**config.mk**
```make
export PLATFORM = asap7
export DESIGN_NAME = accum_wrap_monitor
export DESIGN_NICKNAME = d
export VERILOG_FILES = /design/src/rtl/accum_mon_pkg.sv /design/src/rtl/accum_wrap_detect.sv /design/src/rtl/accum_wrap_monitor.sv
export SDC_FILE = /design/constraint.sdc
export NUM_CORES = 1
export LEC_CHECK = 0
export CAP_MARGIN = 10
export CORE_MARGIN = 1
export CORE_UTILIZATION = 60
export CORNER = TC
export CTS_BUF_LIST = BUFx8_ASAP7_75t_R
export DETAILED_ROUTE_END_ITERATION = 10
export DONT_BUFFER_PORTS = 1
export GPL_TIMING_DRIVEN = 0
export HOLD_SLACK_MARGIN = 10.0
export PLACE_DENSITY = 0.81
export SLEW_MARGIN = 25
export SYNTH_ARGS = -nofsm -noshare
export SYNTH_HDL_FRONTEND = slang
export SYNTH_SLANG_ARGS = --single-unit
```
**constraint.sdc**
```tcl
# times in ps, capacitances in fF
create_clock -name clk -period 450 [get_ports clk]
set_input_delay 45 -clock clk [delete_from_list [all_inputs] [get_ports clk]]
set_output_delay 45 -clock clk [all_outputs]
set_load 2 [all_outputs]
```
**src/rtl/accum_mon_pkg.sv**
```systemverilog
// Shared types and default widths for the accumulator wrap monitor.
package accum_mon_pkg;

  typedef enum logic [1:0] {
    IDLE  = 2'd0,
    TRACK = 2'd1,
    PEND  = 2'd2,
    DONE  = 2'd3
  } state_t;

  localparam int IN_W_DEF   = 4;
  localparam int EXT_W_DEF  = 8;
  localparam int WRAP_W_DEF = EXT_W_DEF - IN_W_DEF;
  localparam int THRESH_DEF = 40;

endpackage

```
**src/rtl/accum_wrap_detect.sv**
```systemverilog
// Remembers the previous accumulator sample and flags a modulo wrap (current sample below previous).
module accum_wrap_detect
  import accum_mon_pkg::*;
#(
  parameter int IN_W = IN_W_DEF
) (
  input  logic            i_clk,
  input  logic            i_reset,
  input  logic            i_clear,
  input  logic [IN_W-1:0] i_y,
  output logic            o_wrap
);

  logic [IN_W-1:0] r_prev;

  // previous-sample register
  always_ff @(posedge i_clk or negedge i_reset) begin
    if (!i_reset) begin
      r_prev <= '0;
    end else if (i_clear) begin
      r_prev <= '0;
    end else begin
      r_prev <= i_y;
    end
  end

  // equal samples are a zero-add, not a full-range wrap
  assign o_wrap = !i_clear && (i_y < r_prev);

endmodule

```
**src/rtl/accum_wrap_monitor.sv**
```systemverilog
// Extends an accumulator sum with a saturating wrap count and raises valid/ready threshold events.
// Define ACCUM_MON_OVERRUN_EN to enable the sticky overrun flag; otherwise overrun is tied low.
module accum_wrap_monitor
  import accum_mon_pkg::*;
#(
  parameter int IN_W   = IN_W_DEF,
  parameter int EXT_W  = EXT_W_DEF,
  parameter int THRESH = THRESH_DEF
) (
  input  logic             clk,
  input  logic             reset,
  input  logic             clear,
  input  logic [IN_W-1:0]  y_in,
  output logic [EXT_W-1:0] ext_sum,
  output logic             sat,
  output logic             out_valid,
  input  logic             out_ready,
  output logic [EXT_W-1:0] out_data,
  output logic             overrun
);

  localparam int             WRAP_W  = EXT_W - IN_W;
  localparam logic [EXT_W:0] STEP    = (EXT_W+1)'(THRESH);
  localparam logic [EXT_W:0] EXT_MAX = {1'b0, {EXT_W{1'b1}}};

  state_t            r_state, w_state_nxt;
  logic [EXT_W-1:0]  r_ext_sum, w_ext_nxt;
  logic              r_sat, w_sat_nxt;
  logic              r_valid, w_valid_nxt;
  logic [EXT_W-1:0]  r_data, w_data_nxt;
  logic [EXT_W:0]    r_target, w_target_nxt;
  logic [EXT_W:0]    w_target_inc;
  logic [WRAP_W-1:0] w_wrap_cnt, w_cnt_inc;
  logic              w_wrap;
  logic              w_ext_ge_tgt;

  accum_wrap_detect #(.IN_W(IN_W)) u_wrap_detect (
    .i_clk   (clk),
    .i_reset (reset),
    .i_clear (clear),
    .i_y     (y_in),
    .o_wrap  (w_wrap)
  );

  assign w_wrap_cnt   = r_ext_sum[EXT_W-1:IN_W];
  assign w_cnt_inc    = w_wrap_cnt + WRAP_W'(1);
  assign w_target_inc = r_target + STEP;
  assign w_ext_ge_tgt = ({1'b0, w_ext_nxt} >= r_target);

  // next extended sum: load in IDLE, freeze once saturated
  always_comb begin
    w_ext_nxt = r_ext_sum;
    w_sat_nxt = r_sat;
    if (r_state == IDLE) begin
      w_ext_nxt = {{WRAP_W{1'b0}}, y_in};
    end else if (r_sat) begin
      w_ext_nxt = r_ext_sum;
    end else if (w_wrap) begin
      if (&w_wrap_cnt) begin
        w_sat_nxt = 1'b1;
        w_ext_nxt = {EXT_W{1'b1}};
      end else begin
        w_ext_nxt = {w_cnt_inc, y_in};
      end
    end else begin
      w_ext_nxt = {w_wrap_cnt, y_in};
    end
  end

`ifdef ACCUM_MON_OVERRUN_EN
  logic r_ovr, w_ovr_nxt;
  logic w_ext_ge_inc;
  assign w_ext_ge_inc = ({1'b0, w_ext_nxt} >= w_target_inc);
  assign overrun      = r_ovr;
`else
  assign overrun = 1'b0;
`endif

  // event FSM next-state and handshake outputs
  always_comb begin
    w_state_nxt  = r_state;
    w_valid_nxt  = r_valid;
    w_data_nxt   = r_data;
    w_target_nxt = r_target;
`ifdef ACCUM_MON_OVERRUN_EN
    w_ovr_nxt    = r_ovr;
`endif
    case (r_state)
      IDLE: w_state_nxt = TRACK;
      TRACK: begin
        if (w_ext_ge_tgt) begin
          w_valid_nxt = 1'b1;
          w_data_nxt  = w_ext_nxt;
          w_state_nxt = PEND;
        end else begin
          w_state_nxt = TRACK;
        end
      end
      PEND: begin
`ifdef ACCUM_MON_OVERRUN_EN
        if (w_ext_ge_inc) begin
          w_ovr_nxt = 1'b1;
        end else begin
          w_ovr_nxt = r_ovr;
        end
`endif
        // the new target is only compared from TRACK, so a re-fire waits one cycle
        if (r_valid && out_ready) begin
          w_valid_nxt  = 1'b0;
          w_target_nxt = w_target_inc;
          w_state_nxt  = (w_target_inc > EXT_MAX) ? DONE : TRACK;
        end else begin
          w_state_nxt = PEND;
        end
      end
      DONE:    w_state_nxt = DONE;
      default: w_state_nxt = IDLE;
    endcase
  end

  // FSM state register
  always_ff @(posedge clk or negedge reset) begin
    if (!reset) begin
      r_state <= IDLE;
    end else if (clear) begin
      r_state <= IDLE;
    end else begin
      r_state <= w_state_nxt;
    end
  end

  // datapath and output registers
  always_ff @(posedge clk or negedge reset) begin
    if (!reset) begin
      r_ext_sum <= '0;
      r_sat     <= 1'b0;
      r_valid   <= 1'b0;
      r_data    <= '0;
      r_target  <= STEP;
`ifdef ACCUM_MON_OVERRUN_EN
      r_ovr     <= 1'b0;
`endif
    end else if (clear) begin
      r_ext_sum <= '0;
      r_sat     <= 1'b0;
      r_valid   <= 1'b0;
      r_data    <= '0;
      r_target  <= STEP;
`ifdef ACCUM_MON_OVERRUN_EN
      r_ovr     <= 1'b0;
`endif
    end else begin
      r_ext_sum <= w_ext_nxt;
      r_sat     <= w_sat_nxt;
      r_valid   <= w_valid_nxt;
      r_data    <= w_data_nxt;
      r_target  <= w_target_nxt;
`ifdef ACCUM_MON_OVERRUN_EN
      r_ovr     <= w_ovr_nxt;
`endif
    end
  end

  assign ext_sum   = r_ext_sum;
  assign sat       = r_sat;
  assign out_valid = r_valid;
  assign out_data  = r_data;

endmodule

```
After elaboration in Yosys (flattened, before gate mapping):

Index checks and enable logic that the tools add are counted.

* flip-flop bits (word level): 33
* input bits: 8
* output and inout bits: 19
* word-level logic and storage cells: 57

* muxes and demuxes: 26
* equality and inequality tests: 6
* magnitude comparators: 3
* reduce and logical (&&, ||, !) cells: 13
* $add $sub $neg: 2

Operator list (number)
* $mux 8: 8
* $mux 9: 3
* $add 9x6->9 const B: 1
* $ge 8x9->1: 1
* $gt 9x8->1 const B: 1
* $mux 1: 8
* $mux 2: 4
* $pmux 2 s4: 1
* $reduce_bool 2->1: 4
* $ne 3x3->1 const B: 2
* $add 4x1->4 const B: 1
* $eq 2x2->1 const B: 2
* $lt 4x4->1: 1
* $mux 4: 1
* $reduce_and 2->1: 2
* $reduce_and 4->1: 1
* $reduce_and 3->1: 1
* $reduce_bool 3->1: 1
* $eq 2x1->1 const B: 1
* $logic_and 1x1->1: 2
* $logic_not 2->1: 1
* $ne 2x2->1 const B: 1
* $pmux 1 s2: 1
* $logic_not 1->1: 1

Longest topological paths before layout:

Gate-level depths: netlist (run 1).

* depth in word-level cells: 9
* mapped depth: 10
* depth with buffers taken out: 7

Cells and area by module:

A second synthesis (run 1) with hierarchy kept.

* cell total of the unflattened synthesis: 183
* area, all modules: 26.550 um^2

By module, submodules not included
* accum_wrap_monitor: area an instance 23.736 um^2, sequential area each 9.856 um^2, instances 1, cells an instance 166
* accum_wrap_detect: area an instance 2.814 um^2, sequential area each 1.516 um^2, instances 1, cells an instance 17

Worst setup path after synthesis (run 1):

Ideal clock, no wire load.

* kind: register to register
* from: reg r_ext_sum[5] (netlist: ext_sum[5])
* to: reg r_state[1]
* path slack: 104.4 ps
* cell stages (with the launch flop): 10
* arrival time: 326.7 ps
* required time: 431.1 ps
* setup time: 18.9 ps
* buffers on the path: 2
* clock period less this slack: 345.6 ps
* path through: DFFASRHQNx1 OR3x1 OA21x2 AO32x2 OR3x1 AO221x1 BUFx6f OAI21x1 BUFx6f OA21x2

* cells in the longest elaborated chain, start to end: 9
* elaborated cells between the ends (all ways): 10
* classes of those cells: 1 x add/sub; 1 x order compare; 7 x mux; 1 x reduce/logical

Ends and longest elaborated chain
* from (decl): line accum_wrap_monitor.sv:27 `logic [EXT_W-1:0] r_ext_sum, w_ext_nxt;`
* from (signal assigned): line accum_wrap_monitor.sv:153 `r_ext_sum <= w_ext_nxt;`
* $add 4x1->4 / $reduce_and 4->1 (equally long branches): line accum_wrap_monitor.sv:46, accum_wrap_monitor.sv:59
* $mux 8: line accum_wrap_monitor.sv:59 `if (&w_wrap_cnt) begin`
* $mux 8: line accum_wrap_monitor.sv:58 `end else if (w_wrap) begin`
* $mux 8 *: line accum_wrap_monitor.sv:56 `end else if (r_sat) begin`
* $mux 8 *: line accum_wrap_monitor.sv:54 `if (r_state == IDLE) begin`
* $ge 8x9->1 *: line accum_wrap_monitor.sv:48 `assign w_ext_ge_tgt = ({1'b0, w_ext_nxt} >= r_target);`
* $mux 2 *: line accum_wrap_monitor.sv:91 `if (w_ext_ge_tgt) begin`
* $pmux 2 s4 *: line accum_wrap_monitor.sv:88 `case (r_state)`
* $mux 2 *: line accum_wrap_monitor.sv:125 `end else if (clear) begin`
* to (signal assigned): line accum_wrap_monitor.sv:128 `r_state <= w_state_nxt;`
* to (decl): line accum_wrap_monitor.sv:26 `state_t r_state, w_state_nxt;`

Mark *: on every way between the ends. The rest lies on a longest branch, timed or not.
A chain may end at the register's enable or synchronous reset.

Final worst setup path (run 1):

Same ends and word-level chain as after synthesis.

==> reports/qor.csv, run 1 <==
stage;metric;value;unit
critical_path;critPathCaptureType;register;
timing;hold_viol;0;
timing;post-route-period-util;0.829;
power_and_ir_drop;leakagePower;22.6;nW
timing;slew_headroom;0.590;
logic_synthesis;synth_flop_cell;DFFASRHQNx1;
global_route;grt_pass1_wl;809;um
layout;antennaDiodeCount;0;
floorplanning;die_height;8.70;um
critical_path;critPathMaxFanout;10;
detailed_routing;wl_m4;62;um
detailed_routing;wl_m3;252;um
detailed_routing;top_layer;M5;
timing;holdWs;10.7;ps
timing;clock_skew;2.06;ps
layout;num-fill-cells;241;
timing;period_minus_slack;373;ps
placement;dp_hpwl;372;um
detailed_routing;drc;0;
power_and_ir_drop;power;0.143;mW
job;timing.max_cap.violations;0;
clocking;cts_tree;done;
detailed_routing;vias_per_cell;6.63;
power_and_ir_drop;clkPwrFrac;0.515;
timing;worst_slew_pin_slew;131;ps
logic_synthesis;yosysSeqAreaShare;0.423;
logic_synthesis;ys_types;38;
clocking;cts-root-buf;BUFx8;
run_status;status;finished clean;
global_route;grt.total_usage;0.0839;
detailed_routing;m2Wirelength;165;um
floorplanning;num_rows;24;
clocking;cts.path.max_buffers;2;
detailed_routing;drt_pass1_iterations;4;
global_route;first_global_vias;1645;
power_and_ir_drop;combPwrFrac;0.126;
clocking;clock_sinks;30;
floorplanning;start_util;0.625;
hold_path;min_path_type;input pin to register;
logic_synthesis;postSynthAreaPerCell;0.144;sq um
detailed_routing;drt_iter0_markers;27;
power_and_ir_drop;peakVddDrop;1.63;mV
power_and_ir_drop;p_sw;0.0409;mW
logic_synthesis;syn_area;26.9;sq um
floorplanning;ios;27;
floorplanning;die_area;75.6;sq um
power_and_ir_drop;p_int;0.102;mW
detailed_routing;vias;1836;
layout;drive_gt1_frac;0.328;
timing;clock.fmax;2680;MHz
detailed_routing;ant_nets;0;
clocking;path_clk_slew;14;ps
logic_synthesis;yosys_register_bits;30;
logic_synthesis;synthCells;187;
logic_synthesis;synthArstFlopShare;1.00;
clocking;htree_levels;2;
critical_path;worstPathRequired;479;ps
clocking;ctsResizeCount;0;
global_route;grt_max_degree;31;
floorplanning;coreArea;43.0;sq um
power_and_ir_drop;power_frac_seq;0.359;
timing;setup_viol_count_final;0;
floorplanning;die_x;8.70;um
layout;nets;236;
power_and_ir_drop;powerDensity;4580;nW/um^2
critical_path;worstSetupPathType;register to register;
layout;areaGrowthSynthToFinish;15.5;%
power_and_ir_drop;switching_share;0.287;
critical_path;crit_arrival;402;ps
detailed_routing;wl;494;um
timing;maxSlewViolCount;0;
clocking;cts_made_buffers;5;
critical_path;cp-start-kind;register;
timing;fin_tns_setup;0;ps
clocking;clock_latency;46;ps
logic_synthesis;yosys_warnings;1;
global_route;overflow;0;
placement;io_buffers;0;
placement;place_congestion;0.495;
timing;rsz0062_at_grt;no;
detailed_routing;routedWlPerCell;1.78;um
==> power groups by stage <==
stage / Sequential (mW) / Clock [mW] / Combinational [mW]
after floorplan: 0.0520 / 0 / 0.0141
after global placement: 0.0522 / 0 / 0.0152
after detailed placement: 0.0522 / 0 / 0.0155
after CTS: 0.0512 / 0.0737 / 0.0178
after global routing: 0.0513 / 0.0765 / 0.0189
final: 0.0512 / 0.0733 / 0.0180
==> worst max-delay path, cell delays in order, from the launching register on <==
cell and delay, ps:
DFFASRHQNx1 78, OR3x1 40, OA21x2 32, AO32x2 47, OR3x1 31, AO221x1 35
BUFx6f 23, OAI21x1 19, BUFx6f 26, OA21x2 23
==> through the flow <==
| step | area [sq um] | setup slack (ps) | cells | utilization |
|---|---|---|---|---|
| after floorplan | 28.2 | 104 | 216 | - |
| after global placement | 29.6 | 89.5 | 264 | 0.687 |
| after detailed placement | 29.6 | 82.3 | 264 | 0.687 |
| after CTS | 31.1 | 80.6 | 277 | 0.723 |
| after global routing | 31.1 | 71.8 | 277 | 0.723 |
| final | 31.1 | 76.8 | 277 | 0.723 |
==> layer usage <==
layer | GRT usage | up-vias
M3 | 0.174 | 130
M2 | 0.180 | 1000
M6 | 0 | 0
M7 | 0 | -
M1 | - | 688
M4 | 0.0308 | 18
M5 | 0.0232 | 0
==> registers in the layout, summed over array words and instances (netlist names) <==
| name | count |
|---|---|
| ext_sum | 8 |
| out_data | 8 |
| out_valid | 1 |
| r_state | 2 |
| r_target | 6 |
| sat | 1 |
| u_wrap_detect.r_prev | 4 |
==> synthesized netlist by cell type (all sizes together), types with 6 or more instances <==
| cell | n | area share |
|---|---|---|
| AND2 | 8 | 0.026 |
| AO21 | 15 | 0.053 |
| BUF | 8 | 0.029 |
| DFFASRHQN | 30 | 0.42 |
| INV | 33 | 0.055 |
| NOR2 | 12 | 0.039 |
| OA21 | 6 | 0.023 |
| OA211 | 12 | 0.052 |
| OR2 | 6 | 0.020 |
| OR3 | 10 | 0.033 |
| XNOR2 | 6 | 0.037 |
==> cell usage in the layout, fill, tap and decap left out, types with 2 or more instances in the layout <==
cell type / Yosys / layout
AND2x2: 8 / 8
OR3x1: 10 / 10
BUFx2: 5 / 10
DFFASRHQNx1: 30 / 30
BUFx8: 0 / 6
OAI21x1: 4 / 4
NOR2x1: 12 / 12
AO21x2: 8 / 8
OR2x2: 6 / 6
NOR3x1: 4 / 4
XNOR2x2: 4 / 4
OR4x1: 2 / 2
XNOR2x1: 2 / 2
AO221x1: 2 / 2
AO21x1: 7 / 7
NAND2x1: 4 / 4
TIEHIx1: 1 / 30
BUFx6f: 2 / 2
OA31x2: 4 / 4
OA211x2: 12 / 12
OA21x2: 6 / 6
INVx1: 32 / 33
AOI221x1: 4 / 4
AND3x1: 3 / 3
==> cell families (layout without fill, tap and decap cells) <==
family	Yosys count	count (layout)	share of synthesized area
AO/OA/AOI/OAI	56	56	0.269
XOR/XNOR	6	6	0.0368
flip-flops	30	30	0.423
other	2	31	0.00325
adder cells (fa/ha/maj)	1	1	0.00542
AND/OR/NAND/NOR	51	51	0.179
buffers and inverters	41	54	0.0834
==> path summary, 6_finish.rpt <==
check                           slack, ps                  from                 endpoint  cells after the start
worst max-delay path                   77  ext_sum[5]$_DFF_PN0_     r_state[1]$_DFF_PN0_                      9
worst min-delay path                   11               y_in[1]     ext_sum[1]$_DFF_PN0_                      2
worst max register to register         77  ext_sum[5]$_DFF_PN0_     r_state[1]$_DFF_PN0_                      9
worst min register to register         71  ext_sum[1]$_DFF_PN0_     ext_sum[1]$_DFF_PN0_                      1
max in group asynchronous             367                 reset  r_target[3]$_DFFE_PN1P_                      1
min in group asynchronous              21                 reset  out_data[5]$_DFFE_PN0P_                      1
==> cell type report <==
class                           count  area (sq um)  share of cell area
Inverter                           33          1.47              0.0474
Buffer                              8         0.773              0.0248
Multi-Input combinational cell    114          13.2               0.425
Timing Repair Buffer                5         0.365              0.0117
Clock buffer                        6          1.05              0.0338
Tie cell                           31          1.36              0.0436
Tap cell                           48          1.40              0.0450
Sequential cell                    30          11.4               0.366
Clock inverter                      2         0.102             0.00328
==> repair_timing <==
item / 4_1_cts / 5_1_grt
setup buffers: 0 / 0
hold buffers: 5 / 0
endpoints found under the hold margin: 34 / 0
Power figures use the tool's default switching activity.
==> inputs of run 2 (changes only) <==
==> constraint.sdc (replaced) <==
# times in ps, capacitances in fF
create_clock -name clk -period 370 [get_ports clk]
set_input_delay 37 -clock clk [delete_from_list [all_inputs] [get_ports clk]]
set_output_delay 37 -clock clk [all_outputs]
set_load 2 [all_outputs]
==> run 2 against run 1 <==
Against the previous run:
- routed wire length up 5.1%
- die area unchanged
- first-iteration DRC count up 33%
- critical path type unchanged
- critical endpoint is now out_data[4]$_DFFE_PN0P_
- largest power group unchanged
- highest routed layer unchanged
==> reports/qor.csv, run 2 (synthesis results as in run 1) <==
stage;metric;value;unit;change
placement;place_congestion;0.495;;unchanged
timing;holdWs;12.6;ps;+1.90 ps
timing;setup_ws;7.56;ps;-69.2 ps
timing;clock_skew;1.98;ps;-0.0761 ps
clocking;cts_made_buffers;5;;unchanged
detailed_routing;ant_nets;0;;unchanged
critical_path;slowest_stage;DFFASRHQNx1;;
layout;final_common_cell;INVx1;;
critical_path;worstSetupPathType;register to register;;
layout;antennaDiodeCount;0;;unchanged
global_route;first_global_vias;1657;;+0.73%
clocking;clock_sinks;30;;unchanged
placement;dpl.cell_count;264;;unchanged
timing;hold_viol;0;;unchanged
floorplanning;ios;27;;unchanged
detailed_routing;wl;519;um;+5.1%
layout;post_layout_nonfiller_instances;285;;+2.9%
critical_path;cp_common_cell;OR3x1;;
timing;setup_viol_count_final;0;;unchanged
placement;io_buffers;0;;unchanged
critical_path;crit_buf_inv;2;;unchanged
timing;clock.fmax;2760;MHz;+3.0%
placement;dp_hpwl;372;um;unchanged
timing;rsz0062_at_grt;no;;
critical_path;critPathMaxFanout;6;;-4
clocking;clock_latency;46;ps;about the same
clocking;cts.path.max_buffers;2;;unchanged
timing;fin_tns_setup;0;ps;unchanged
critical_path;crit_arrival;392;ps;-10 ps
detailed_routing;vias_per_cell;6.76;;+2.1%
global_route;grt-busiest-layer;M2;;
floorplanning;die_x;8.70;um;unchanged
clocking;htree_levels;2;;unchanged
job;timing.max_cap.violations;0;;unchanged
detailed_routing;routedWlPerCell;1.82;um;+2.1%
layout;drive_gt1_frac;0.350;;+0.0227
critical_path;crit_chain;OR3x1 -> OA21x2 -> AO32x2 -> OR3x1 -> AO221x1 -> BUFx6f -> OAI21x1 -> BUFx3 -> AO21x2;;
detailed_routing;drt_iter0_markers;36;;+33%
critical_path;worstPathRequired;399;ps;-80 ps
global_route;overflow;0;;unchanged
layout;nets;244;;+3.4%
timing;post-route-period-util;0.980;;+0.150
timing;slew_headroom;0.587;;-0.00235
power_and_ir_drop;powerDensity;5490;nW/um^2;+20%
timing;maxSlewViolCount;0;;unchanged
clocking;cts_tree;done;;
critical_path;cp-start-kind;register;;
floorplanning;coreArea;43.0;sq um;unchanged
timing;worst_slew_pin_slew;132;ps;+0.751 ps
critical_path;critPathCaptureType;register;;
floorplanning;die_area;75.6;sq um;unchanged
layout;num-fill-cells;230;;-4.6%
run_status;status;finished clean;;
power_and_ir_drop;power;0.175;mW;+23%
layout;finish.utilization;0.742;;+0.0190
floorplanning;num_rows;24;;unchanged
layout;final_area;31.9;sq um;+2.6%
floorplanning;die_height;8.70;um;unchanged
global_route;grt.total_usage;0.0852;;+0.00134
layout;areaGrowthSynthToFinish;18.6;%;
placement;place_area;29.6;sq um;unchanged
critical_path;crit_path_max_incr_delay;77;ps;about the same
power_and_ir_drop;peakVddDrop;1.98;mV;+22%
clocking;path_clk_slew;13;ps;about the same
hold_path;min_path_type;input pin to async pin;;
global_route;use_m2;0.186;;+0.00601
global_route;grt_max_degree;31;;unchanged
layout;final_cell_mix;INVx1, DFFASRHQNx1, TIEHIx1;;
timing;period_minus_slack;362;ps;-10.8 ps
global_route;grt_util_m3;0.175;;+0.000829
detailed_routing;drt_pass1_iterations;3;;-1
global_route;grtUsagem4;0.0308;;unchanged
power_and_ir_drop;leakagePower;24.5;nW;+8.3%
critical_path;path_delay_family;compound AO/OA/AOI/OAI gates;;
detailed_routing;vias;1928;;+5.0%
clocking;cts-root-buf;BUFx8;;
floorplanning;start_util;0.625;;unchanged
placement;place_ws;2.27;ps;-80.0 ps
global_route;grt_pass1_wl;820;um;+1.4%
detailed_routing;drc;0;;unchanged
-- run 2: cell count changes in the layout (fill, tap and decap cells not counted) --
cell,delta
BUFx3,+6
BUFx6f,+2
-- run 2: report_power, final --
| part | internal (mW) | total (mW) | switching [mW] | leakage, nW |
|---|---|---|---|---|
| Clock | 0.0559 | 0.0893 | 0.0334 | 1.51 |
| Combinational | 0.00817 | 0.0236 | 0.0154 | 18.4 |
| Sequential | 0.0605 | 0.0622 | 0.00170 | 4.55 |
-- run 2: cell type report --
cell class,count,area (sq um),area share
Multi-Input combinational cell,114,13.2,0.414
Sequential cell,30,11.4,0.356
Clock inverter,2,0.102,0.00320
Tap cell,48,1.40,0.0439
Tie cell,31,1.36,0.0425
Buffer,8,0.773,0.0242
Inverter,33,1.47,0.0461
Clock buffer,6,1.05,0.0329
Timing Repair Buffer,13,1.18,0.0370
-- run 2: worst paths after layout --
check	startpoint	end	slack, ps	cells after the start
setup / recovery	ext_sum[5]$_DFF_PN0_	out_data[4]$_DFFE_PN0P_	8	9
min in group clk	y_in[1]	u_wrap_detect.r_prev[1]$_DFF_PN0_	13	2
setup reg to reg	ext_sum[5]$_DFF_PN0_	out_data[4]$_DFFE_PN0P_	8	9
max in group asynchronous	reset	r_target[3]$_DFFE_PN1P_	295	1
hold / removal	reset	out_data[6]$_DFFE_PN0P_	13	1
hold reg to reg	ext_sum[1]$_DFF_PN0_	ext_sum[1]$_DFF_PN0_	71	1
-- run 2: timing repair --
action,CTS,global route
gates resized for setup,0,1
endpoints found under the hold margin,38,0
hold buffers,5,0
setup buffers,0,7
setup endpoints to repair,0,9
-- run 2: worst register-to-register path, stage delays in order, from the launching register on --
cell and delay, ps:
DFFASRHQNx1 77, OR3x1 41, OA21x2 29, AO32x2 43
OR3x1 31, AO221x1 35, BUFx6f 21, OAI21x1 20
BUFx3 29, AO21x2 21
-- run 2: per-layer routing --
metal | part of all wire | wire (um) | vias to the layer above
M1 | - | - | 704
M2 | 0.32 | 168 | 1044
M3 | 0.50 | 258 | 158
M4 | 0.14 | 74 | 22
M5 | 0.031 | 16 | 0
M6 | 0 | 0 | 0
M7 | 0 | 0 | -
